`config.mk`:
```
export PLATFORM = asap7
export DESIGN_NAME = floo_sl_isolation_ctrl
export DESIGN_NICKNAME = d
export VERILOG_FILES = /design/src/rtl/floo_sl_iso_pkg.sv /design/src/rtl/floo_sl_iso_gate.sv /design/src/rtl/floo_sl_isolation_ctrl.sv
export SDC_FILE = /design/constraint.sdc
export NUM_CORES = 1
export LEC_CHECK = 0
export ABC_AREA = 1
export BUFFER_PORTS_ARGS = -buffer_cell BUFx2_ASAP7_75t_R
export CAP_MARGIN = 30
export CORE_ASPECT_RATIO = 1.4
export CORE_UTILIZATION = 55
export CORNER = TC
export DETAILED_ROUTE_END_ITERATION = 12
export PLACE_DENSITY = 0.8
export REMOVE_ABC_BUFFERS = 1
export SYNTH_ARGS = -nofsm -noshare
export SYNTH_HDL_FRONTEND = slang
export SYNTH_HIERARCHICAL = 1
export SYNTH_MINIMUM_KEEP_SIZE = 0
export SYNTH_SLANG_ARGS = --single-unit
```
`constraint.sdc`:
```
# times in ps, capacitances in fF
create_clock -name clk_i -period 500 [get_ports clk_i]
set_input_delay 50 -clock clk_i [delete_from_list [all_inputs] [get_ports clk_i]]
set_output_delay 50 -clock clk_i [all_outputs]
set_load 2 [all_outputs]
```
`src/rtl/floo_sl_iso_pkg.sv`:
```
// Shared types for the serial-link isolation controller.
// Bit positions match the link's 2-bit isolate vector.
package floo_sl_iso_pkg;

  typedef enum logic [1:0] {
    ACTIVE,
    DRAIN,
    ISO
  } iso_state_e;

  localparam int unsigned IsoIngress = 0;
  localparam int unsigned IsoEgress  = 1;

endpackage

```
`src/rtl/floo_sl_iso_gate.sv`:
```
// One direction of the isolation controller: FSM, packet-boundary tracking, valid/ready gating.
// Optional drain timeout enabled by FLOO_SL_ISO_TIMEOUT_EN.
module floo_sl_iso_gate
  import floo_sl_iso_pkg::*;
#(
  parameter int unsigned TimeoutCycles = 1024
) (
  input  logic clk_i,
  input  logic rst_i,
  input  logic isolate_i,
  input  logic drain_ok_i,
  input  logic force_gate_i,
  input  logic in_valid_i,
  input  logic in_last_i,
  output logic in_ready_o,
  output logic out_valid_o,
  input  logic out_ready_i,
  output logic fire_o,
  output logic isolated_o,
  output logic timeout_o,
  output logic timeout_pulse_o
);

  iso_state_e r_state, w_state_nxt;
  logic       r_mid_pkt, r_pend, r_isolated;
  logic       w_boundary, w_gate, w_timeout;

  // Gating only ever starts between packets and with no valid left hanging.
  assign w_boundary  = ~r_mid_pkt & ~r_pend;
  assign w_gate      = (r_state == ISO) |
                       (w_boundary & ((r_state == DRAIN) | force_gate_i));
  assign out_valid_o = in_valid_i & ~w_gate;
  assign in_ready_o  = out_ready_i & ~w_gate;
  assign fire_o      = out_valid_o & out_ready_i;
  assign isolated_o  = r_isolated;

`ifdef FLOO_SL_ISO_TIMEOUT_EN
  localparam int unsigned TW = $clog2(TimeoutCycles + 1);
  logic [TW-1:0] r_tcnt;
  logic          r_timeout;

  assign w_timeout       = (r_state == DRAIN) && (r_tcnt == TW'(TimeoutCycles - 1));
  assign timeout_o       = r_timeout;
  assign timeout_pulse_o = w_timeout;

  always_ff @(posedge clk_i or posedge rst_i) begin
    if (rst_i) begin
      r_tcnt    <= '0;
      r_timeout <= 1'b0;
    end else begin
      r_tcnt    <= (r_state == DRAIN && w_state_nxt == DRAIN) ? r_tcnt + TW'(1) : '0;
      r_timeout <= r_timeout | w_timeout;
    end
  end
`else
  assign w_timeout       = 1'b0;
  assign timeout_o       = 1'b0;
  assign timeout_pulse_o = 1'b0;
`endif

  always_comb begin
    w_state_nxt = r_state;
    unique case (r_state)
      ACTIVE: if (isolate_i) w_state_nxt = DRAIN;
      DRAIN: begin
        if (!isolate_i)                                 w_state_nxt = ACTIVE;
        else if ((w_boundary & drain_ok_i) | w_timeout) w_state_nxt = ISO;
      end
      ISO:     if (!isolate_i) w_state_nxt = ACTIVE;
      default: w_state_nxt = ACTIVE;
    endcase
  end

  always_ff @(posedge clk_i or posedge rst_i) begin
    if (rst_i) begin
      r_state    <= ACTIVE;
      r_mid_pkt  <= 1'b0;
      r_pend     <= 1'b0;
      r_isolated <= 1'b0;
    end else begin
      r_state <= w_state_nxt;
      r_pend  <= out_valid_o & ~out_ready_i;
      // A timed-out drain abandons the packet in flight.
      if (w_timeout)   r_mid_pkt <= 1'b0;
      else if (fire_o) r_mid_pkt <= ~in_last_i;
      r_isolated <= (r_state == ISO) && (w_state_nxt == ISO);
    end
  end

endmodule

```
`src/rtl/floo_sl_isolation_ctrl.sv`:
```
// Isolate/isolated handshake in front of the floo serial link: zero-latency pass-through,
// outstanding-packet tracking, per-direction drain. Optional timeout: FLOO_SL_ISO_TIMEOUT_EN.
module floo_sl_isolation_ctrl
  import floo_sl_iso_pkg::*;
#(
  parameter type         req_flit_t     = logic,
  parameter type         rsp_flit_t     = logic,
  parameter int unsigned MaxOutstanding = 16,
  parameter int unsigned TimeoutCycles  = 1024,
  localparam int unsigned CntWidth      = $clog2(MaxOutstanding + 1)
) (
  input  logic                clk_i,
  input  logic                rst_i,
  input  logic [1:0]          isolate_i,
  output logic [1:0]          isolated_o,
  input  logic                noc_req_valid_i,
  output logic                noc_req_ready_o,
  input  req_flit_t           noc_req_i,
  input  logic                noc_req_last_i,
  output logic                sl_req_valid_o,
  input  logic                sl_req_ready_i,
  output req_flit_t           sl_req_o,
  input  logic                sl_rsp_valid_i,
  output logic                sl_rsp_ready_o,
  input  rsp_flit_t           sl_rsp_i,
  input  logic                sl_rsp_last_i,
  output logic                noc_rsp_valid_o,
  input  logic                noc_rsp_ready_i,
  output rsp_flit_t           noc_rsp_o,
  output logic [CntWidth-1:0] outstanding_o,
  output logic                err_underflow_o,
  output logic                timeout_o
);

  logic [CntWidth-1:0] r_cnt, w_cnt_nxt;
  logic                r_underflow, w_uflow, w_inc, w_dec;
  logic [1:0]          w_fire, w_timeout, w_to_pulse;

  assign sl_req_o  = noc_req_i;
  assign noc_rsp_o = sl_rsp_i;

  floo_sl_iso_gate #(.TimeoutCycles(TimeoutCycles)) u_gate_ingress (
    .clk_i           (clk_i),
    .rst_i           (rst_i),
    .isolate_i       (isolate_i[IsoIngress]),
    .drain_ok_i      (1'b1),
    .force_gate_i    (1'b0),
    .in_valid_i      (sl_rsp_valid_i),
    .in_last_i       (sl_rsp_last_i),
    .in_ready_o      (sl_rsp_ready_o),
    .out_valid_o     (noc_rsp_valid_o),
    .out_ready_i     (noc_rsp_ready_i),
    .fire_o          (w_fire[IsoIngress]),
    .isolated_o      (isolated_o[IsoIngress]),
    .timeout_o       (w_timeout[IsoIngress]),
    .timeout_pulse_o (w_to_pulse[IsoIngress])
  );

  // Egress may only isolate with nothing in flight, and stalls at packet
  // boundaries while the response budget is exhausted.
  floo_sl_iso_gate #(.TimeoutCycles(TimeoutCycles)) u_gate_egress (
    .clk_i           (clk_i),
    .rst_i           (rst_i),
    .isolate_i       (isolate_i[IsoEgress]),
    .drain_ok_i      (r_cnt == '0),
    .force_gate_i    (r_cnt == CntWidth'(MaxOutstanding)),
    .in_valid_i      (noc_req_valid_i),
    .in_last_i       (noc_req_last_i),
    .in_ready_o      (noc_req_ready_o),
    .out_valid_o     (sl_req_valid_o),
    .out_ready_i     (sl_req_ready_i),
    .fire_o          (w_fire[IsoEgress]),
    .isolated_o      (isolated_o[IsoEgress]),
    .timeout_o       (w_timeout[IsoEgress]),
    .timeout_pulse_o (w_to_pulse[IsoEgress])
  );

  assign w_inc = w_fire[IsoEgress] & noc_req_last_i;
  assign w_dec = w_fire[IsoIngress] & sl_rsp_last_i;

  always_comb begin
    w_cnt_nxt = r_cnt;
    w_uflow   = 1'b0;
    if (|w_to_pulse) begin
      w_cnt_nxt = '0;
    end else if (w_inc & ~w_dec) begin
      w_cnt_nxt = r_cnt + CntWidth'(1);
    end else if (w_dec & ~w_inc) begin
      if (r_cnt == '0) w_uflow = 1'b1;
      else             w_cnt_nxt = r_cnt - CntWidth'(1);
    end
  end

  always_ff @(posedge clk_i or posedge rst_i) begin
    if (rst_i) begin
      r_cnt       <= '0;
      r_underflow <= 1'b0;
    end else begin
      r_cnt       <= w_cnt_nxt;
      r_underflow <= r_underflow | w_uflow;
    end
  end

  assign outstanding_o   = r_cnt;
  assign err_underflow_o = r_underflow;
  assign timeout_o       = |w_timeout;

endmodule

```
==> results.env, run 1 <==
POWER.TOTAL_uW=120
CRITICAL_PATH.CELL_CHAIN='NAND2x1 -> NOR2x2 -> AND2x2 -> INVx1 -> OAI21x1 -> AOI21x1 -> NAND2x1 -> NOR2x1 -> AND2x4 -> NAND2x2 -> FAx1 -> FAx1 -> XOR2x2 -> XOR2x2 -> OAI21x1'
DRT-VIAS-PER-INSTANCE=4.94
POST_SYNTH_INST_COUNT=141
POST-CTS-SETUP-BUFFER-COUNT=0
FINAL_WEIGHTED_CONGESTION_IN_ROUTABILITY_DRIVEN_PLACEMENT=0.511
FIN_AREA_SQ_UM=21.4
FMAX_GHz=2.21
ROUTED_WIRE_LENGTH_PER_INSTANCE_UM=1.18
FLOORPLAN.DIE.WIDTH_UM=6.82
GR-TOTAL-OVERFLOW=0
POST_ROUTE_CELLS_DRIVE_ABOVE_1_SHARE=0.328
ROUTED_WL_UM=265
CP_SLOWEST_STAGE_DELAY_PS=71
WORST_CLOCK_SKEW_PS=2.86
TOTAL_LEAKAGE_POWER_uW=0.0148
CAP_VIOLATIONS=0
RUN_STATUS='finished, final reports clean'
FF2FF_PATH_DEPTH=15
POST_SYNTH_INSTANCE_AREA_SQ_UM=17.9
CTS-HTREE-LEVELS=1
START_UTIL=0.581
DRT-PASS1-ITER-COUNT=2
CTS_BUFFERS=3
GRTUSAGETOTAL=0.0619
SETUP_VIOL_COUNT_FINAL=0
GRT_PASS1_VIAS=1177
DETAILEDROUTE.FIRSTITERATIONVIOLATIONS=9
CRIT_PATH_TOP_DELAY_CELL='DFFASRHQNx1_ASAP7_75t_R'
SYNTH.YOSYS.WARNINGS=34
IOPINCOUNT=27
MOSTFREQUENTLAYOUTCELL='INVx1_ASAP7_75t_R'
TIMING.FINAL.MAX_SLEW_VIOLATIONS=0
POST-ROUTE-DRC-COUNT=0
TIMING.FINAL.CRIT_SHARE=0.905
SYN_AVG_CELL_AREA_SQ_UM=0.127
SETUP.REG_TO_REG.WORST_SLACK_PS=47
TIMING.CRITICAL_PATH.ARRIVAL_PS=477
GRT_PASS1_WL_UM=473
HOLDWS_PS=9.82
SLEW_HEADROOM=0.713
FLOW.AREA_GROWTH_FROM_SYNTHESIS_PCT=19.5
SYNTH_SEQ_CELLS=16
CTS_RESIZED=0
WORST_R2R_ENDPOINT='outstanding_o[3]'
FINALNETCOUNT=193
FINAL.FILL_COUNT=181
FP.COREAREA_SQ_UM=30.8
CLOCK_TRANSITION_AT_THE_REGISTERS_OF_THE_REPORTED_PATHS_PS=26
HP-CLASS='in2async'
CTS-ROOT-TO-SINK-BUFFERS=2
DP.FINAL_HPWL_UM=244
WORSTPATHMAXFANOUT=5
ANTENNA_CELLS=0
DIE_AREA_SQ_UM=59.7
POST_SYNTH_NUM_CELL_TYPES=26
MIN_PERIOD_PS=453
IO_BUFFERS=21
ANTENNA_LEFT=0
POST_CTS_HOLD_BUFFER_COUNT=0
CORE.ROWCOUNT=24
STARTPOINT_TYPE='register'
WORSTMARGINPINSLEW_PS=92.0
POWER-PER-CELL-AREA_nW_PER_UM2=5630
PLACEMENT_STAGE_CELL_AREA_SQ_UM=21.2
CTS_TREE='done'
RSZ0062_AT_GRT='false'
TIMING_HOLD_VIOLATIONS_FINAL=0
SEQ_AREA_FRAC_SYNTH=0.339
VDD_IR_DROP_MAX_mV=2.35
PIN_COUNT_OF_THE_BIGGEST_NET_ENTERING_GLOBAL_ROUTING=9
KIND_OF_CRITICAL_PATH='reg2reg'
WORST_R2R_STARTPOINT='outstanding_o[0]'
DIEHEIGHT_UM=8.75
WORST-ENDPOINT-REQUIRED_PS=524
CLOCK_NET_SINK_COUNT=16
WORST_SKEW_PAIR.LATE_LATENCY_PS=43
END_KIND='register'
TIMING.SETUP.TNS_PS=0
CTS-ROOT-BUF='BUFx2_ASAP7_75t_R'
ROUTED-VIA-COUNT=1111
FINAL_CELL_MIX='INVx1_ASAP7_75t_R, BUFx2_ASAP7_75t_R, TIEHIx1_ASAP7_75t_R'
how the worst max path moves through the flow:
stage / startpoint / to / slack, ps
after floorplan: outstanding_o[2] / outstanding_o[3] / 37
after global placement: outstanding_o[0] / outstanding_o[3] / 56
after detailed placement: outstanding_o[0] / outstanding_o[3] / 46
after CTS: outstanding_o[0] / outstanding_o[3] / 46
after global routing: outstanding_o[0] / outstanding_o[3] / 27
final: outstanding_o[0] / outstanding_o[3] / 47
logic make-up (layout without fill, tap and decap cells):
group                    count (synthesis)  after routing  synth area share
adder cells (fa/ha/maj)                  2              2            0.0228
AND/OR/NAND/NOR                         52             52             0.331
other                                    6             23            0.0147
AO/OA/AOI/OAI                           22             22             0.142
buffers and inverters                   40             59             0.124
XOR/XNOR                                 3              3            0.0269
flip-flops                              16             16             0.339
cells in the mapped netlist:
cell                     count  area share
INVx1_ASAP7_75t_R           25       0.061
DFFASRHQNx1_ASAP7_75t_R     16        0.34
NAND2x1_ASAP7_75t_R         16       0.078
OAI21x1_ASAP7_75t_R         13       0.085
NOR2x1_ASAP7_75t_R           7       0.034
AOI21x1_ASAP7_75t_R          6       0.039
BUFx2_ASAP7_75t_R            6       0.024
NAND2x2_ASAP7_75t_R          6       0.049
NOR2x2_ASAP7_75t_R           6       0.049
AND2x2_ASAP7_75t_R           5       0.024
AND3x1_ASAP7_75t_R           5       0.024
INVx2_ASAP7_75t_R            5       0.016
TIEHIx1_ASAP7_75t_R          3      0.0073
TIELOx1_ASAP7_75t_R          3      0.0073
XOR2x2_ASAP7_75t_R           3       0.027
AO32x1_ASAP7_75t_R           2       0.013
FAx1_ASAP7_75t_R             2       0.023
INVx4_ASAP7_75t_R            2      0.0098
NAND3x1_ASAP7_75t_R          2       0.018
NAND3x2_ASAP7_75t_R          2       0.033
AND2x4_ASAP7_75t_R           1      0.0081
AO21x1_ASAP7_75t_R           1      0.0049
BUFx6f_ASAP7_75t_R           1      0.0081
INVx3_ASAP7_75t_R            1      0.0041
NOR3x1_ASAP7_75t_R           1      0.0090
OR2x2_ASAP7_75t_R            1      0.0049
per-stage QoR:
step / instances / setup slack, ps / utilization
after CTS: 225 / 46.2 / 0.695
after floorplan: 151 / 37.3 / -
after detailed placement: 222 / 45.7 / 0.688
after global placement: 222 / 55.7 / 0.688
final: 225 / 47.4 / 0.695
after global routing: 225 / 27.4 / 0.695
worst max-delay path, delay by kind of cell, from the launching register on:
family	cells	cell delay [ps]
flops	1	71
simple gates	7	149
buf+inv	1	12
xor+xnor	2	69
fa+ha+maj	2	91
compound gates	3	39
area by class of cell:
class                   instances  area, sq um  share of cell area
multi-input cells              79         9.36               0.438
flip-flops and latches         16         6.07               0.284
repair buffers                 23         1.71              0.0798
inverters                      33         1.63              0.0763
well taps                      48         1.40              0.0654
tie cells                      23         1.01              0.0470
clock buffers                   3        0.219              0.0102
power by group:
group / internal [uW] / switching [uW]
registers: 35.6 / 6.53
logic: 24.1 / 36.8
clock network: 6.25 / 11.0
total: 66.0 / 54.3
routing by layer:
metal  vias up  global-route usage  wire, um
M5           0              0.0272        19
M6           0                   0         0
M1         456                   -         -
M7           -                   0         0
M2         592               0.115        78
M3          41               0.134       150
M4          22              0.0223        16
sequential cells by signal, summed over array words and instances, names as in the netlist:
register                   cells
outstanding_o                  5
u_gate_egress/r_state          2
u_gate_ingress/r_state         2
err_underflow_o                1
u_gate_egress/isolated_o       1
u_gate_egress/r_mid_pkt        1
u_gate_egress/r_pend           1
u_gate_ingress/isolated_o      1
u_gate_ingress/r_mid_pkt       1
u_gate_ingress/r_pend          1
No activity file was read; power rests on OpenSTA's default activity.
==> inputs of run 2 (changes only) <==
Settings changed: CORE_UTILIZATION 55 to 25, PLACE_DENSITY 0.8 to not set, REMOVE_ABC_BUFFERS 1 to not set.
==> run 2 against run 1 <==
Cell count is 11% higher. Die area is 84% higher. Combinational power is 2% lower. Non-clock buffer count stayed put. Highest routed layer unchanged. Worst hold slack worse by 0.11 ps. Critical path type unchanged. First-iteration DRC count is 22% higher.
==> results.env, run 2 (synthesis results as in run 1) <==
RUN_STATUS='finished, final reports clean'
TIMING.CRITICAL_PATH.ARRIVAL_PS=476
GRT_PASS1_VIAS=1143
WORST_R2R_STARTPOINT='outstanding_o[0]'
FP.COREAREA_SQ_UM=68.8
POST_ROUTE_CELLS_DRIVE_ABOVE_1_SHARE=0.331
DRT-PASS1-ITER-COUNT=2
CTS-ROOT-TO-SINK-BUFFERS=2
START_UTIL=0.260
DP.FINAL_HPWL_UM=239
ANTENNA_LEFT=0
KIND_OF_CRITICAL_PATH='reg2reg'
FINALWORSTSETUPSLACK_PS=49.8
STARTPOINT_TYPE='register'
CTS-ROOT-BUF='BUFx2_ASAP7_75t_R'
SWITCHING_SHARE_OF_TOTAL_POWER=0.429
CRIT_FAMILY='simple AND/OR/NAND/NOR gates'
GRT_PASS1_WL_UM=483
FINAL_DESIGN_UTILIZATION=0.324
FLOORPLAN.DIE.WIDTH_UM=9.15
END_KIND='register'
CLOCK_TRANSITION_AT_THE_REGISTERS_OF_THE_REPORTED_PATHS_PS=29
POWER_FRAC_COMB=0.471
VDD_IR_DROP_MAX_mV=0.867
DRT-VIAS-PER-INSTANCE=4.38
P_CLK_FRAC=0.198
POST_CTS_HOLD_BUFFER_COUNT=0
HP-CLASS='in2async'
FIN_AREA_SQ_UM=22.3
MOSTFREQUENTLAYOUTCELL='INVx1_ASAP7_75t_R'
FINALNETCOUNT=193
IO_BUFFERS=21
CLOCK_NET_SINK_COUNT=16
FINAL.FILL_COUNT=356
FF2FF_PATH_DEPTH=15
TIMING.FINAL.CRIT_SHARE=0.900
TIMING.SETUP.TNS_PS=0
DETAILEDROUTE.FIRSTITERATIONVIOLATIONS=11
POWER.TOTAL_uW=127
ROUTED_WL_UM=265
ANTENNA_CELLS=0
FINAL_WEIGHTED_CONGESTION_IN_ROUTABILITY_DRIVEN_PLACEMENT=0.500
POST-ROUTE-DRC-COUNT=0
CP_SLOWEST_STAGE_DELAY_PS=72
CRITICAL_PATH.N_BUFFERS_INVERTERS=1
TOTAL_LEAKAGE_POWER_uW=0.0150
CTS-HTREE-LEVELS=1
GR-TOTAL-OVERFLOW=0
IOPINCOUNT=27
CTS_BUFFERS=3
WORSTMARGINPINSLEW_PS=90.7
P_SEQ_FRAC=0.331
MULTI_INPUT_AREA_SQ_UM=9.36
WORSTPATHMAXFANOUT=5
CRIT_PATH_TOP_DELAY_CELL='DFFASRHQNx1_ASAP7_75t_R'
CP.DEPTH=15
MIN_PERIOD_PS=450
ROUTED-VIA-COUNT=1096
FMAX_GHz=2.22
ROUTED_WIRE_LENGTH_PER_INSTANCE_UM=1.06
CTS_TREE='done'
PLACEMENT_STAGE_CELL_AREA_SQ_UM=21.9
CTS_RESIZED=0
SETUP_VIOL_COUNT_FINAL=0
WORST-ENDPOINT-REQUIRED_PS=526
TIMING_HOLD_VIOLATIONS_FINAL=0
WORST_R2R_ENDPOINT='outstanding_o[3]'
POWER-PER-CELL-AREA_nW_PER_UM2=5710
TIMING.FINAL.MAX_SLEW_VIOLATIONS=0
WORST_CLOCK_SKEW_PS=3.62
AREA.SEQUENTIAL_SQ_UM=6.07
DIE_AREA_SQ_UM=110
GRTUSAGETOTAL=0.0333
POST-CTS-SETUP-BUFFER-COUNT=0
SLEW_HEADROOM=0.717
FLOW.AREA_GROWTH_FROM_SYNTHESIS_PCT=24.4
PIN_COUNT_OF_THE_BIGGEST_NET_ENTERING_GLOBAL_ROUTING=10
DETAILEDPLACE.WORSTSLACK_PS=48.6
SETUP.REG_TO_REG.WORST_SLACK_PS=50
DIEHEIGHT_UM=12.0
WORST_SKEW_PAIR.LATE_LATENCY_PS=44
CAP_VIOLATIONS=0
LARGEST_REG_FLOPS=5
FINAL_CELL_MIX='INVx1_ASAP7_75t_R, BUFx2_ASAP7_75t_R, TIEHIx1_ASAP7_75t_R'
SWITCHING_POWER_uW=54.5
TOTAL_INTERNAL_POWER_uW=72.5
CORE.ROWCOUNT=36
RSZ0062_AT_GRT='false'
CRITICAL_PATH.CELL_CHAIN='NAND2x1 -> NOR2x2 -> AND2x2 -> INVx1 -> OAI21x1 -> AOI21x1 -> NAND2x1 -> NOR2x1 -> AND2x4 -> NAND2x2 -> FAx1 -> FAx1 -> XOR2x2 -> XOR2x2 -> OAI21x1'
==> run 2: how the worst max path moves through the flow <==
stage                      from               end  slack [ps]
3_3_place_gp   outstanding_o[0]  outstanding_o[3]          54
6_report       outstanding_o[0]  outstanding_o[3]          50
2_1_floorplan  outstanding_o[2]  outstanding_o[3]          37
4_1_cts        outstanding_o[0]  outstanding_o[3]          49
3_5_place_dp   outstanding_o[0]  outstanding_o[3]          49
5_1_grt        outstanding_o[0]  outstanding_o[3]          31
==> run 2: power by group through the flow <==
stage | registers [uW] | logic [uW] | clock network (uW)
after global routing | 42.7 | 64.1 | 26.9
final | 42.1 | 59.9 | 25.2
after CTS | 42.2 | 61.0 | 25.5
after global placement | 43.1 | 60.7 | 0
after detailed placement | 43.2 | 60.9 | 0
after floorplan | 42.6 | 51.5 | 0
==> run 2: worst register-to-register path, stage delays in order, from the launching register on <==
cell and delay (ps):
DFFASRHQNx1_ASAP7_75t_R 72, NAND2x1_ASAP7_75t_R 27, NOR2x2_ASAP7_75t_R 17, AND2x2_ASAP7_75t_R 24
INVx1_ASAP7_75t_R 12, OAI21x1_ASAP7_75t_R 12, AOI21x1_ASAP7_75t_R 15, NAND2x1_ASAP7_75t_R 18
NOR2x1_ASAP7_75t_R 20, AND2x4_ASAP7_75t_R 24, NAND2x2_ASAP7_75t_R 18, FAx1_ASAP7_75t_R 54
FAx1_ASAP7_75t_R 37, XOR2x2_ASAP7_75t_R 42, XOR2x2_ASAP7_75t_R 27, OAI21x1_ASAP7_75t_R 12
==> run 2: routing by layer <==
metal | up-vias | wire length (um) | track usage
M7 | - | 0 | 0
M6 | 0 | 0 | 0
M5 | 0 | 11 | 0.0120
M4 | 20 | 12 | 0.0116
M3 | 34 | 140 | 0.0731
M2 | 585 | 101 | 0.0643
M1 | 457 | - | -
==> run 2: stage by stage <==
stage | std cells | hold slack (ps)
2_1_floorplan | 158 | 39.5
3_3_place_gp | 246 | 62.6
3_5_place_dp | 246 | 63.2
4_1_cts | 250 | 9.13
5_1_grt | 250 | 8.04
6_report | 250 | 9.71
==> run 2: layout make-up <==
| class | count | share of cell area |
|---|---|---|
| Timing Repair Buffer | 23 | 0.0766 |
| Tap cell | 72 | 0.0943 |
| Tie cell | 23 | 0.0452 |
| Sequential cell | 16 | 0.272 |
| Multi-Input combinational cell | 79 | 0.420 |
| Clock buffer | 4 | 0.0177 |
| Inverter | 33 | 0.0733 |
==> inputs of run 3 (changes only) <==
Clock period 500 ps to 465 ps, I/O delays scaled along.
==> run 3 against run 2 <==
Sequential cell count unchanged. Power up 8.1%. Register-to-register slack worse by 14 ps. Sequential power up 7.4%. Maximum frequency up 4.8%. Critical path depth unchanged. Cell count up 0.40%. Clock-buffer cell count unchanged. Die area unchanged. Critical path type unchanged. Highest routed layer unchanged.
==> results.env, run 3 (synthesis results as in run 1) <==
RUN_STATUS='finished, final reports clean'
DETAILEDROUTE.FIRSTITERATIONVIOLATIONS=14
FP.COREAREA_SQ_UM=68.8
FIN_AREA_SQ_UM=22.4
ROUTED_WIRE_LENGTH_PER_INSTANCE_UM=1.08
FLOORPLAN.DIE.WIDTH_UM=9.15
AREA.SEQUENTIAL_SQ_UM=6.07
WORSTPATHMAXFANOUT=5
KIND_OF_CRITICAL_PATH='reg2reg'
DRT-VIAS-PER-INSTANCE=4.39
CAP_VIOLATIONS=0
FLOW.AREA_GROWTH_FROM_SYNTHESIS_PCT=24.8
CTS-ROOT-BUF='BUFx2_ASAP7_75t_R'
SETUP_VIOL_COUNT_FINAL=0
CTS_TREE='done'
M2_WIRELENGTH_UM=94
GRT_PASS1_VIAS=1136
M4_LENGTH_UM=14
MIN_PERIOD_PS=429
DIE_AREA_SQ_UM=110
POST_ROUTE_CELLS_DRIVE_ABOVE_1_SHARE=0.335
FINAL_CELL_COUNT_NO_FILL=251
CTS_BUFFERS=3
TIMING.SETUP.TNS_PS=0
WORSTMARGINPINSLEW_PS=60.8
ANTENNA_LEFT=0
CTS-HTREE-LEVELS=1
START_UTIL=0.260
TIMING.FINAL.CRIT_SHARE=0.923
FINAL_CELL_MIX='INVx1_ASAP7_75t_R, BUFx2_ASAP7_75t_R, TIEHIx1_ASAP7_75t_R'
CTS-ROOT-TO-SINK-BUFFERS=2
STARTPOINT_TYPE='register'
TIMING_HOLD_VIOLATIONS_FINAL=0
WORST_CLOCK_SKEW_PS=3.91
IOPINCOUNT=27
HIGHEST-SIGNAL-LAYER='M5'
GRT_PASS1_WL_UM=493
PIN_COUNT_OF_THE_BIGGEST_NET_ENTERING_GLOBAL_ROUTING=10
POWER-PER-CELL-AREA_nW_PER_UM2=6150
GR-TOTAL-OVERFLOW=0
POWER.TOTAL_uW=137
CLOCK_TRANSITION_AT_THE_REGISTERS_OF_THE_REPORTED_PATHS_PS=30
SLEW_HEADROOM=0.810
ANTENNA_CELLS=0
ROUTED-VIA-COUNT=1101
MULTI_INPUT_AREA_SQ_UM=9.36
END_KIND='register'
DP.FINAL_HPWL_UM=246
DIEHEIGHT_UM=12.0
IO_BUFFERS=21
POST-ROUTE-DRC-COUNT=0
WORST_R2R_STARTPOINT='outstanding_o[0]'
ROUTED_WL_UM=272
GRTUSAGETOTAL=0.0341
CLOCK_NET_SINK_COUNT=16
FINALNETCOUNT=194
FINAL.FILL_COUNT=347
DP.CELLS=246
LARGEST_REG_FLOPS=5
TIMING.CRITICAL_PATH.ARRIVAL_PS=455
MOSTFREQUENTLAYOUTCELL='INVx1_ASAP7_75t_R'
FF2FF_PATH_DEPTH=15
SETUP_CRIT_START='outstanding_o[0]'
DRT-PASS1-ITER-COUNT=2
HP-CLASS='in2async'
WORST_SKEW_PAIR.LATE_LATENCY_PS=45
TOTAL_LEAKAGE_POWER_uW=0.0152
FMAX_GHz=2.33
PLACEMENT_STAGE_CELL_AREA_SQ_UM=21.9
SETUP.REG_TO_REG.WORST_SLACK_PS=36
TIMING.FINAL.MAX_SLEW_VIOLATIONS=0
WORST-ENDPOINT-REQUIRED_PS=491
VDD_IR_DROP_MAX_mV=0.960
DETAILEDPLACE.WORSTSLACK_PS=13.4
CORE.ROWCOUNT=36
FINAL_WEIGHTED_CONGESTION_IN_ROUTABILITY_DRIVEN_PLACEMENT=0.497
ROUTE.M3.WL_UM=151
RSZ0062_AT_GRT='false'
FINALWORSTSETUPSLACK_PS=35.6
## run 3: cell types whose count changed in the layout (fill, tap and decap cells not counted), sizes merged
cell  change
BUF       +1
## run 3: per-layer routing
metal	vias to the layer above	GRT usage
M7	-	0
M6	0	0
M5	0	0.0109
M4	18	0.0109
M3	42	0.0756
M2	582	0.0673
M1	459	-
## run 3: worst paths after layout
kind,end
worst max-delay path,outstanding_o[3]
worst min-delay path,u_gate_ingress/isolated_o
worst max register to register,outstanding_o[3]
worst min register to register,err_underflow_o
max in group asynchronous,outstanding_o[3]
min in group clk_i,u_gate_ingress/isolated_o
## run 3: power by group
part,internal (uW),switching [uW],total (uW)
Combinational,26.1,38.9,65.0
Sequential,38.3,6.91,45.2
Clock,13.8,13.4,27.2
Total,78.2,59.1,137
## run 3: metrics by stage
stage / hold WS, ps / util
final: 5.23 / 0.325
after global routing: 5.20 / 0.325
after CTS: 4.86 / 0.324
after detailed placement: 59.1 / 0.318
after global placement: 59.2 / 0.318
after floorplan: 36.0 / -
## run 3: area by class of cell
cell class / instances / share of cell area
clock buffer: 4 / 0.0176
inverter: 33 / 0.0731
multi-input combinational: 79 / 0.419
sequential: 16 / 0.271
tap: 72 / 0.0939
tie: 23 / 0.0450
timing repair buffer: 24 / 0.0802
## run 3: what timing repair did
action	CTS	global route
resized for setup	0	0
setup endpoints to repair	0	1
setup buffers	0	1
hold buffers	0	0
## run 3: critical path, cell delays in order, from the launching register on
cell and delay [ps]:
DFFASRHQNx1_ASAP7_75t_R 71, NAND2x1_ASAP7_75t_R 26, NOR2x2_ASAP7_75t_R 17, AND2x2_ASAP7_75t_R 24, INVx1_ASAP7_75t_R 12, OAI21x1_ASAP7_75t_R 13, AOI21x1_ASAP7_75t_R 15, NAND2x1_ASAP7_75t_R 18
NOR2x1_ASAP7_75t_R 20, AND2x4_ASAP7_75t_R 24, NAND2x2_ASAP7_75t_R 18, FAx1_ASAP7_75t_R 39, FAx1_ASAP7_75t_R 31, XOR2x2_ASAP7_75t_R 40, XOR2x2_ASAP7_75t_R 27, OAI21x1_ASAP7_75t_R 11
